[src/rtl/fir_pkg.sv]
`default_nettype none
// +--------------------------------------------------------------------------+
// | Module   : fir_pkg                                                       |
// | Brief    : Shared widths, Q1.15 format constant, FSM state encoding and  |
// |            the constant function that builds the low-pass coefficients.  |
// | Revision : 1.0  initial release                                          |
// +--------------------------------------------------------------------------+
package fir_pkg;

  localparam int     SAMPLE_W = 16;
  localparam int     COEFF_W  = 16;
  localparam int     Q_FRAC   = 15;
  localparam int     PROD_W   = SAMPLE_W + COEFF_W;
  localparam longint C_UNITY  = longint'(1) << Q_FRAC;

  typedef enum logic [1:0] {
    IDLE = 2'd0,
    MAC  = 2'd1,
    OUT  = 2'd2
  } state_e;

  // Unnormalised windowed-sinc tap. u is twice the distance from the filter
  // centre (always odd). The sinc uses a parabolic sine approximation with
  // its first zero at u = n/2, and the window is Welch-shaped (n*n - u*u).
  function automatic longint coeff_raw(input int n, input int u);
    longint h;
    longint v;
    longint mag;
    h   = longint'(n / 2);
    v   = (longint'(u) < h) ? longint'(u) : longint'(u) - h;
    mag = (v * (h - v) * (longint'(n) * n - longint'(u) * u)) / longint'(u);
    return (longint'(u) < h) ? mag : -mag;
  endfunction

  // Tap scaled to Q1.15 against the total raw gain, truncated toward zero.
  function automatic longint coeff_scaled(input int n, input int u, input longint total);
    longint raw;
    longint mag;
    raw = coeff_raw(n, u);
    mag = ((raw < 0) ? -raw : raw) * C_UNITY / total;
    return (raw < 0) ? -mag : mag;
  endfunction

  // Coefficient for tap k of an n-tap filter. Truncation leftovers are
  // folded into the two centre taps so the taps sum to exactly 1.0 (32768).
  function automatic logic signed [COEFF_W-1:0] coeff_value(input int n, input int k);
    longint total;
    longint half;
    longint c;
    int     u;
    total = 0;
    half  = 0;
    for (int i = 1; i < n; i += 2) total += 2 * coeff_raw(n, i);
    for (int i = 1; i < n; i += 2) half += coeff_scaled(n, i, total);
    u = 2 * k + 1 - n;
    if (u < 0) u = -u;
    c = coeff_scaled(n, u, total);
    if (u == 1) c += (C_UNITY - 2 * half) / 2;
    return COEFF_W'(c);
  endfunction

endpackage
`default_nettype wire

[src/rtl/fir_coeff_rom.sv]
`default_nettype none
// +--------------------------------------------------------------------------+
// | Module   : fir_coeff_rom                                                 |
// | Brief    : Combinational Q1.15 coefficient lookup by tap index for the   |
// |            symmetric windowed-sinc low-pass.                             |
// | Revision : 1.0  initial release                                          |
// +--------------------------------------------------------------------------+
module fir_coeff_rom
  import fir_pkg::*;
#(
  parameter int NUM_TAPS = 16
) (
  input  logic [$clog2(NUM_TAPS)-1:0] tap_i,
  output logic signed [COEFF_W-1:0]   coeff_o
);

  logic signed [COEFF_W-1:0] rom_w [NUM_TAPS];

  for (genvar k = 0; k < NUM_TAPS; k++) begin : g_rom
    localparam logic signed [COEFF_W-1:0] C_TAP = coeff_value(NUM_TAPS, k);
    assign rom_w[k] = C_TAP;
  end

  assign coeff_o = rom_w[tap_i];

endmodule
`default_nettype wire

[src/rtl/fir_lowpass.sv]
`default_nettype none
// +--------------------------------------------------------------------------+
// | Module   : fir_lowpass                                                   |
// | Brief    : Sequential single-multiplier FIR low-pass. One sample in,     |
// |            NUM_TAPS MAC cycles, one output cycle.                        |
// |            Macro FIR_SAT_EN: saturate the output instead of wrapping.    |
// | Revision : 1.0  initial release                                          |
// +--------------------------------------------------------------------------+
module fir_lowpass
  import fir_pkg::*;
#(
  parameter int NUM_TAPS = 16
) (
  input  logic                       clk_in,
  input  logic                       rst_in,
  input  logic                       ready_in,
  input  logic signed [SAMPLE_W-1:0] signal_in,
  output logic signed [SAMPLE_W-1:0] signal_out,
  output logic                       done_out,
  output logic                       busy_out,
  output logic                       overrun_out
);

  localparam int TAP_W = $clog2(NUM_TAPS);
  localparam int ACC_W = PROD_W + TAP_W;
  localparam logic [TAP_W-1:0] C_LAST_TAP = TAP_W'(NUM_TAPS - 1);

  state_e                     state_q;
  logic signed [SAMPLE_W-1:0] dline_q [NUM_TAPS];
  logic [TAP_W-1:0]           wptr_q;
  logic [TAP_W-1:0]           tap_q;
  logic signed [ACC_W-1:0]    acc_q;
  logic signed [SAMPLE_W-1:0] signal_out_q;
  logic                       done_q;
  logic                       busy_q;
  logic                       overrun_q;

  logic [TAP_W-1:0]           rd_idx_d;
  logic signed [SAMPLE_W-1:0] sample_d;
  logic signed [COEFF_W-1:0]  coeff_d;
  logic signed [PROD_W-1:0]   prod_d;
  logic signed [ACC_W-1:0]    acc_d;
  logic signed [SAMPLE_W-1:0] reduced_d;
  logic                       accept_d;

  fir_coeff_rom #(
    .NUM_TAPS (NUM_TAPS)
  ) u_coeff_rom (
    .tap_i   (tap_q),
    .coeff_o (coeff_d)
  );

  // Fetch sample[newest-k], form the single product and the next running sum
  always_comb begin
    rd_idx_d = wptr_q - TAP_W'(1) - tap_q;
    sample_d = dline_q[rd_idx_d];
    prod_d   = PROD_W'(sample_d) * PROD_W'(coeff_d);
    acc_d    = acc_q + ACC_W'(prod_d);
    accept_d = ready_in && ((state_q == IDLE) || (state_q == OUT));
  end

`ifdef FIR_SAT_EN
  localparam logic signed [ACC_W-1:0] C_OUT_MAX = ACC_W'((2 ** (SAMPLE_W - 1)) - 1);
  localparam logic signed [ACC_W-1:0] C_OUT_MIN = ACC_W'(-(2 ** (SAMPLE_W - 1)));

  logic signed [ACC_W-1:0] shifted_d;

  // Drop the Q1.15 fraction and clamp into the 16-bit output range
  always_comb begin
    shifted_d = acc_q >>> Q_FRAC;
    if (shifted_d > C_OUT_MAX) begin
      reduced_d = C_OUT_MAX[SAMPLE_W-1:0];
    end else if (shifted_d < C_OUT_MIN) begin
      reduced_d = C_OUT_MIN[SAMPLE_W-1:0];
    end else begin
      reduced_d = shifted_d[SAMPLE_W-1:0];
    end
  end
`else
  // Drop the Q1.15 fraction and keep bits [30:15]; larger sums wrap
  always_comb begin
    reduced_d = acc_q[Q_FRAC+SAMPLE_W-1:Q_FRAC];
  end
`endif

  // Control FSM with delay line, accumulator and registered outputs
  always_ff @(posedge clk_in) begin
    if (!rst_in) begin
      state_q <= IDLE;
      for (int i = 0; i < NUM_TAPS; i++) dline_q[i] <= '0;
      wptr_q       <= '0;
      tap_q        <= '0;
      acc_q        <= '0;
      signal_out_q <= '0;
      done_q       <= 1'b0;
      busy_q       <= 1'b0;
      overrun_q    <= 1'b0;
    end else begin
      done_q <= 1'b0;
      case (state_q)
        MAC: begin
          acc_q <= acc_d;
          tap_q <= tap_q + TAP_W'(1);
          // A strobe here cannot be taken; remember that it was lost
          if (ready_in) overrun_q <= 1'b1;
          if (tap_q == C_LAST_TAP) state_q <= OUT;
        end
        OUT: begin
          signal_out_q <= reduced_d;
          done_q       <= 1'b1;
          state_q      <= IDLE;
          busy_q       <= 1'b0;
        end
        default: begin
          state_q <= IDLE;
          busy_q  <= 1'b0;
        end
      endcase
      // A strobe in IDLE or OUT starts the next sample; overrides the return to IDLE
      if (accept_d) begin
        dline_q[wptr_q] <= signal_in;
        wptr_q          <= wptr_q + TAP_W'(1);
        acc_q           <= '0;
        tap_q           <= '0;
        state_q         <= MAC;
        busy_q          <= 1'b1;
      end
    end
  end

  assign signal_out  = signal_out_q;
  assign done_out    = done_q;
  assign busy_out    = busy_q;
  assign overrun_out = overrun_q;

endmodule
`default_nettype wire

[config.mk]
export PLATFORM = ihp-sg13g2
export DESIGN_NAME = fir_lowpass
export DESIGN_NICKNAME = d
export VERILOG_FILES = /design/src/rtl/fir_pkg.sv /design/src/rtl/fir_coeff_rom.sv /design/src/rtl/fir_lowpass.sv
export SDC_FILE = /design/constraint.sdc
export NUM_CORES = 1
export LEC_CHECK = 0
export BUFFER_PORTS_ARGS = -buffer_cell sg13g2_buf_2
export CORE_AREA = 25 25 478 481
export CTS_BUF_LIST = sg13g2_buf_8
export CTS_CLUSTER_DIAMETER = 50
export DETAILED_ROUTE_END_ITERATION = 7
export DIE_AREA = 0 0 503 506
export PLACE_DENSITY = 0.53
export SLEW_MARGIN = 40
export SYNTH_ARGS = -nofsm -noshare
export SYNTH_HDL_FRONTEND = slang
export SYNTH_HIERARCHICAL = 1
export SYNTH_SLANG_ARGS = --single-unit
[constraint.sdc]
create_clock -name clk_in -period 10.4 [get_ports clk_in]
set_clock_uncertainty 0.15 [all_clocks]
set_input_delay 1.04 -clock clk_in [delete_from_list [all_inputs] [get_ports clk_in]]
set_output_delay 1.04 -clock clk_in [all_outputs]
set_load 0.05 [all_outputs]
# After elaboration in Yosys (flattened, before gate mapping)
# Memories as Yosys holds them, arrays and structs flattened.
# Index checks and enable logic that the tools add are counted.
dict set report totals {
  wordCells 48
  ram_bits 256
  output_inout_bits 19
  register_bits 65
  romBits 256
  n_memories 2
}
# memory words word_bits rd rd_clocked_by_memory_dff wr line_no
set mem_list {}
lappend mem_list {{(no name shown)} 16 16 1 0 0 fir_coeff_rom.sv:24} ;# assign coeff_o = rom_w[tap_i];
lappend mem_list {dline_q 16 16 1 0 16 fir_lowpass.sv:29} ;# logic signed [SAMPLE_W-1:0] dline_q [NUM_TAPS];
dict set report op_classes {
  n_mul 1
  n_reduce_logical 7
  mux 15
  add_sub_neg 5
  eq_ne 5
  bitwise 3
  order_cmp 1
}
# cell count
set op_table {}
lappend op_table {{two-way mux 16 bit} 3}
lappend op_table {{adder 36 x 32 -> 36 bit} 1}
lappend op_table {{multiplier 16 x 16 -> 32 bit} 1}
lappend op_table {{OR reduction 16 bit} 1}
lappend op_table {{two-way mux 1 bit} 11}
lappend op_table {{adder 4 x 1 -> 4 bit (second input constant)} 2}
lappend op_table {{>= comparator 5 bit (second input constant)} 1}
lappend op_table {{inverter 4 -> 5 bit} 1}
lappend op_table {{equality test 4 bit (second input constant)} 1}
lappend op_table {{two-way mux 4 bit} 1}
lappend op_table {{subtractor 4 x 1 -> 4 bit (second input constant)} 1}
lappend op_table {{subtractor 4 bit} 1}
lappend op_table {{!= test 3 bit (second input constant)} 1}
lappend op_table {{OR reduction 3 bit} 1}
lappend op_table {{equality test 2 x 1 -> 1 bit (second input constant)} 1}
lappend op_table {{equality test 2 bit (second input constant)} 1}
lappend op_table {{logical NOT 2 bit} 1}
lappend op_table {{!= test 2 bit (second input constant)} 1}
lappend op_table {{inverter 1 bit} 2}
lappend op_table {{AND reduction 2 bit} 1}
lappend op_table {{OR reduction 2 bit} 1}
lappend op_table {{logical AND 1 bit} 1}
lappend op_table {{logical OR 1 bit} 1}

# Logic depth before layout (Yosys ltp)
# Gate-level depths: netlist of the first run.
dict set report logic_depth {
  depth_word 8
  depth_mapped 48
  ltp_nobuf 35
}

# Hierarchy
# The synthesis of the first run kept the hierarchy.
# mod cells_per_inst area_each_um2 instances seq_area_each_um2
set by_module_without_submodules {}
lappend by_module_without_submodules {fir_lowpass 4958 64737.2 1 15480.5}
lappend by_module_without_submodules {fir_coeff_rom 46 487.9 1 0.0}

# Least setup slack after synthesis of the first run
# OpenSTA, ideal clock, no wires.
dict set report synth_timing {
  kind {reg-to-reg}
  from {register tap_q[1]}
  to {register acc_q[30]}
  stages_incl_launch_ff 45
  arrival_time_ps 5049
  slack_ps 5078
  n_path_buf 10
  required_time_ps 10127
  period_less_slack_ps 5322
  cell_sequence {dfrbpq_1 -> buf_16 -> xnor2_1 -> buf_8 -> xnor2_1 -> buf_8 -> mux4_1 -> mux2_1 -> buf_8 -> mux2_2 -> buf_8 -> a22oi_1 -> o21ai_1 -> and4_1 -> buf_1 -> nor3_2 -> xor2_1 -> xnor2_1 -> (+9 left out) -> a221oi_1 -> o21ai_1 -> buf_4 -> and4_1 -> nor4_2 -> o21ai_1 -> a21oi_2 -> o21ai_1 -> a21oi_2 -> o21ai_1 -> a21oi_1 -> o21ai_1 -> nand2_2 -> nand2_2 -> a221oi_1 -> nor3_2 -> xnor2_1 -> a21oi_2}
}
dict set report synth_via {
  elab_chain_cells 6
  elab_cells_between_ends 8
}
# element line_no
set synth_lines {}
lappend synth_lines {{from (decl)} fir_lowpass.sv:31} ;# logic [TAP_W-1:0] tap_q;
lappend synth_lines {{from (signal assigned)} fir_lowpass.sv:103} ;# tap_q <= tap_q + TAP_W'(1);
lappend synth_lines {{parallel branches: the longest is 4 deep, another holds memory read (16 x 16 bit)} n/a}
lappend synth_lines {{multiplier 16 x 16 -> 32 bit *} fir_lowpass.sv:57} ;# prod_d = PROD_W'(sample_d) * PROD_W'(coeff_d);
lappend synth_lines {{adder 36 x 32 -> 36 bit *} fir_lowpass.sv:58} ;# acc_d = acc_q + ACC_W'(prod_d);
lappend synth_lines {{to (signal assigned)} fir_lowpass.sv:93} ;# acc_q <= '0;
lappend synth_lines {{to (signal assigned)} fir_lowpass.sv:102} ;# acc_q <= acc_d;
lappend synth_lines {{to (signal assigned)} fir_lowpass.sv:123} ;# acc_q <= '0;
lappend synth_lines {{to (decl)} fir_lowpass.sv:32} ;# logic signed [ACC_W-1:0] acc_q;
# Mark *: on every way between the ends. The select of a mux whose other input is x is not followed.
# A chain may end at the register's enable or synchronous reset.

# Worst setup path in the final report of the first run
dict set report layout_timing {
  from {register tap_q[0]}
  to {register acc_q[30]}
}
# Same word-level chain as after synthesis.

==> results of run 1 <==
cell families after synthesis:
group                     Yosys count  share of synthesized area
buffers and inverters             773                      0.112
other                               1                   0.000111
and+or+nand+nor                  1974                      0.253
xor gates and xnor gates          561                      0.125
AOI/OAI and AO/OA                1146                      0.175
DFF                               316                      0.237
muxes                             233                     0.0984
through the flow:
stage / setup WS (ns) / instances / util
global placement: 2.45 / 5141 / 0.314
finish: 2.35 / 5262 / 0.325
CTS: 2.22 / 5262 / 0.325
global route: 1.48 / 5262 / 0.325
floorplan: 5.08 / 5319 / -
detailed placement: 2.28 / 5141 / 0.314
Yosys cell counts, drive strengths merged, types with 28 or more instances:
library cell,number,area (µm²)
mux2,124,2260
dfrbpq,316,15500
or3,28,357
a21o,117,1490
buf,623,6470
nand2b,61,559
nor2b,85,786
a21oi,293,2730
o21ai,566,5130
and3,45,572
nand4,63,686
or2,56,508
nand3,152,1380
nor3,77,735
nand3b,29,368
xnor2,430,6240
nand2,924,6720
nor2,308,2260
and2,97,880
xor2,131,1900
a22oi,116,1260
a221oi,54,784
mux4,109,4150
inv,150,836
final cells by class:
| type | instances | area share |
|---|---|---|
| multi-input combinational | 3914 | 0.636 |
| clock buffer | 90 | 0.0318 |
| inverter | 150 | 0.0125 |
| sequential | 316 | 0.232 |
| tie | 316 | 0.0344 |
| timing repair buffer | 445 | 0.0494 |
| clock inverter | 31 | 0.00381 |
tightest hold or removal path, delay by kind of cell, from the launching register on:
family	cells	cell delay, ns
simple gates	1	0.03
flops	1	0.18
compound gates	1	0.04
routing by layer:
metal | GRT usage | routed length (µm)
Metal2 | 0.179 | 76500
Metal3 | 0.129 | 69900
Metal4 | 0.00406 | 8110
Metal5 | 0 | 76
power breakdown:
part | internal [mW] | switching, mW
registers | 1.69 | 0.0375
clock network | 0.653 | 0.434
logic | 0.836 | 1.15
sequential cells by signal (all words and copies together), names as in the netlist:
signal,count
tap_q,4
wptr_q,4
acc_q,31
signal_out,16
done_out,1
busy_out,1
state_q,2
overrun_out,1
dline_q,256
how the worst max path moves through the flow:
stage	endpoint	slack (ns)
after detailed placement	acc_q[30]	2.28
final	acc_q[30]	2.35
after global routing	acc_q[30]	1.48
after global placement	acc_q[30]	2.45
after CTS	acc_q[30]	2.22
after floorplan	acc_q[30]	5.08
cell usage in the layout (no fill, tap or decap), drive strengths merged, types with 97 or more instances in the layout:
| cell | instances |
|---|---|
| a21o | 117 |
| a21oi | 293 |
| a22oi | 116 |
| and2 | 97 |
| buf | 535 |
| dfrbpq | 316 |
| inv | 181 |
| mux2 | 124 |
| mux4 | 109 |
| nand2 | 924 |
| nand3 | 152 |
| nor2 | 308 |
| o21ai | 566 |
| tiehi | 316 |
| xnor2 | 430 |
| xor2 | 131 |
==> results.cfg, run 1 <==
[drt]
post_drt_via_cell_ratio = 6.41
vias = 33700
ant_nets = 0
first_pass_iters = 5
initialDrtViolationCount = 1855
drc = 0
routedWlPerCell_um = 29.4
drt_wl_total_um = 155000

[power]
p_leak_nw = 8850
powerDensity_nw_per_um2 = 72.1
ir_worst_vdd_mv = 2.58
finalPower_mw = 4.81

[final_layout]
antennaDiodeCount = 0
multi_input_area_um2 = 42400
drive_above_1_share = 0.0369
final_area_um2 = 66700
nets = 5238
syn_to_final_growth_pct = 2.28
seq_area_um2 = 15500
nFillCells = 13800

[critical_path]
critPathBufInv = 15
cpPeakStageDelay_ns = 0.26
timing.rr.end = acc_q[30]
start_kind = flop
r2r_cells = 47
crit_family = buffers and inverters
reg2reg_slack_ns = 2.35
required_ns = 10.52
cp.arrival_ns = 8.16
crit_type = flop to flop
timing.rr.start = tap_q[0]
path_max_fanout = 8
end_kind = flop
path_depth = 47
setup.worst_path.start = tap_q[0]
cpMaxStageDelayCell = dfrbpq_1
crit_top_cell = buf_1

[global_route]
grt_remaining_overflow = 0
first_global_vias = 32900
grt_max_degree = 17
grt_pass1_wl_um = 232000
antenna_found_initial = 0
grtUsageTotal = 0.0769

[floorplan]
dieArea_um2 = 255000
start_util = 0.318
die_w_um = 503
core_um2 = 205000
placementRows = 120
die_y_um = 506
ios = 38
n_tap_cell = 0

[min_path]
min_from = overrun_out
hold_depth = 2
min_to = overrun_out
hold_path_class = flop to flop

[timing]
setup_viol = 0
drv_fanout = 1
hold_violations = 0
max_slew.worst_pin.slew_ns = 0.805
rsz0062_at_grt = no
slew_headroom = 0.679
period_share = 0.774
setup_tns_ns = 0
report.final.slew_viol_count = 0
hold-worst-slack_ns = 0.135
layout_min_cycle_time_ns = 8.05
fmax_mhz = 124

[placement]
place_area_um2 = 64300
gp_congestion = 0.504
hpwl_um = 126000
portBuffers = 37

[clock_network]
cts_root_buf = buf_8
cts_buffers = 76
clock_latency_ns = 0.40
cts_buffer_depth = 3
hold_buffers = 0
path_clk_slew_ns = 0.03
cts_setup_buffers = 0
htreeDepth = 4
cts_resized = 0
clock_sinks = 316
cts_tree = built

[run_status]
violations = max-fanout violations
status = finished with violations

[synthesis]
netlist_instances = 5004
yosysWarnings = 4
syn_avg_cell_area_um2 = 13.0
synth_seq_cells = 316
ys.flop_type = dfrbpq_1
yosysSeqAreaShare = 0.237
syn_area_um2 = 65200
yosysUniqueCellTypes = 45

[job]
max_cap_violations = 0
Note: power is estimated with default switching activity, not from simulation.
==> run 2, diff against run 1 <==
--- a/config.mk
+++ b/config.mk
@@ -11,7 +11,7 @@
 export CTS_CLUSTER_DIAMETER = 50
 export DETAILED_ROUTE_END_ITERATION = 7
 export DIE_AREA = 0 0 503 506
-export PLACE_DENSITY = 0.53
+export PLACE_DENSITY = 0.54
 export SLEW_MARGIN = 40
 export SYNTH_ARGS = -nofsm -noshare
 export SYNTH_HDL_FRONTEND = slang
==> constraint.sdc (replaced) <==
create_clock -name clk_in -period 7.2 [get_ports clk_in]
set_clock_uncertainty 0.15 [all_clocks]
set_input_delay 0.72 -clock clk_in [delete_from_list [all_inputs] [get_ports clk_in]]
set_output_delay 0.72 -clock clk_in [all_outputs]
set_load 0.05 [all_outputs]
==> results.cfg, run 2 (synthesized netlist as in run 1, its figures left out) <==
[clock_network]
clock_sinks = 316
cts_buffers = 75
htreeDepth = 4
path_clk_slew_ns = 0.03
cts_tree = built
hold_buffers = 0
cts_root_buf = buf_8
cts_buffer_depth = 3
clock_latency_ns = 0.38

[floorplan]
dieArea_um2 = 255000
n_tap_cell = 0
die_w_um = 503
ios = 38
die_y_um = 506
placementRows = 120
core_um2 = 205000
start_util = 0.318

[final_layout]
final_cell_count_no_fill = 5317
nets = 5294
syn_to_final_growth_pct = 3.15
top_register = dline_q
antennaDiodeCount = 0
largest_reg_flops = 256
final_common_cell = nand2_1
drive_above_1_share = 0.0433
layout_common_cells = nand2_1 (919), o21ai_1 (566), xnor2_1 (430), buf_1 (427)

[critical_path]
timing.rr.end = acc_q[29]
crit_type = flop to flop
critPathCapture = acc_q[29]
timing.rr.start = tap_q[0]
end_kind = flop
reg2reg_slack_ns = 0.60
start_kind = flop
cp.arrival_ns = 6.72
crit_top_cell = buf_1
cpMaxStageDelayCell = a221oi_1
path_max_fanout = 8
setup.worst_path.start = tap_q[0]
cpPeakStageDelay_ns = 0.45
required_ns = 7.32
r2r_cells = 39

[timing]
drv_fanout = 1
slew_headroom = 0.730
setup_viol = 0
report.final.slew_viol_count = 0
fmax_mhz = 152
layout_min_cycle_time_ns = 6.60
period_share = 0.916
setup_slack_ns = 0.602
hold_violations = 0
max_slew.worst_pin.slew_ns = 0.678
setup_tns_ns = 0
rsz0062_at_grt = no

[placement]
portBuffers = 37
post-place-ws_ns = 0.371
gp_congestion = 0.493
hpwl_um = 129000
placedCellCount = 5184

[run_status]
status = finished with violations
violations = max-fanout violations

[drt]
ant_nets = 0
initialDrtViolationCount = 2236
vias = 34000
post_drt_via_cell_ratio = 6.40
routedWlPerCell_um = 29.3
drt_wl_total_um = 156000
first_pass_iters = 6
drc = 0

[global_route]
grt_remaining_overflow = 0
antenna_found_initial = 0
grt_pass1_wl_um = 232000
grtUsageTotal = 0.0774
grt_max_degree = 17
first_global_vias = 32800

[power]
intPower_mw = 4.65
power_frac_clock = 0.220
pwr-share-seq = 0.350
p_sw_frac = 0.347
powerDensity_nw_per_um2 = 106
switching_power_mw = 2.47
p_leak_nw = 8840
ir_worst_vdd_mv = 7.96
finalPower_mw = 7.13
power_frac_comb = 0.430

[job]
max_cap_violations = 0

[min_path]
hold_path_class = flop to flop
==> run 2: cell count changes in the layout (fill, tap and decap cells not counted), sizes merged <==
| cell | previous run | this run |
|---|---|---|
| buf | 535 | 596 |
| inv | 181 | 175 |
==> run 2: how the worst min path moves through the flow <==
stage	startpoint	to	slack, ns	cells past startpoint
floorplan	dline_q[10][6]	dline_q[10][6]	0.12	2
global placement	overrun_out	overrun_out	0.12	2
detailed placement	overrun_out	overrun_out	0.12	2
CTS	overrun_out	overrun_out	0.13	2
global route	overrun_out	overrun_out	0.15	2
finish	overrun_out	overrun_out	0.13	2
==> run 2: cell type report <==
cell class                      instances  area, µm²
Tie cell                              316       2290
Fill cell                           13800     138000
Multi-Input combinational cell       3914      42400
Sequential cell                       316      15500
Clock inverter                         25        171
Clock buffer                           94       2220
Timing Repair Buffer                  502       3850
Inverter                              150        836
==> run 2: through the flow <==
step | hold slack, ns | util | area [µm²]
2_1_floorplan | 0.120 | - | 67500
3_3_place_gp | 0.125 | 0.316 | 64800
3_5_place_dp | 0.123 | 0.316 | 64800
4_1_cts | 0.131 | 0.327 | 67100
5_1_grt | 0.150 | 0.328 | 67300
6_report | 0.131 | 0.328 | 67300
==> run 2: metal layers <==
metal	track usage	vias to the layer above	wire, µm
Metal1	-	17400	-
Metal2	0.188	15600	80200
Metal3	0.124	950	67200
Metal4	0.00352	14	8160
Metal5	0.000307	-	261
==> run 2: power by group through the flow <==
stage	combinational, mW	clock, mW	sequential [mW]
global route	3.41	1.66	2.50
CTS	3.07	1.57	2.50
finish	3.06	1.57	2.50
global placement	3.03	0	2.52
detailed placement	3.05	0	2.52
floorplan	2.63	0	2.48
==> run 2: critical path: cells and delay by family, from the launching register on <==
kind	cells	cell delay (ns)
XOR/XNOR	5	0.81
AO/OA/AOI/OAI	12	1.85
buffers and inverters	8	1.56
AND/OR/NAND/NOR	11	1.26
flip-flops	1	0.23
multiplexers	3	0.60
==> run 2: what timing repair did <==
item	4_1_cts	5_1_grt
gates resized for setup	0	3
hold endpoints to repair	0	0
setup buffers	0	14
setup endpoints to repair	0	5
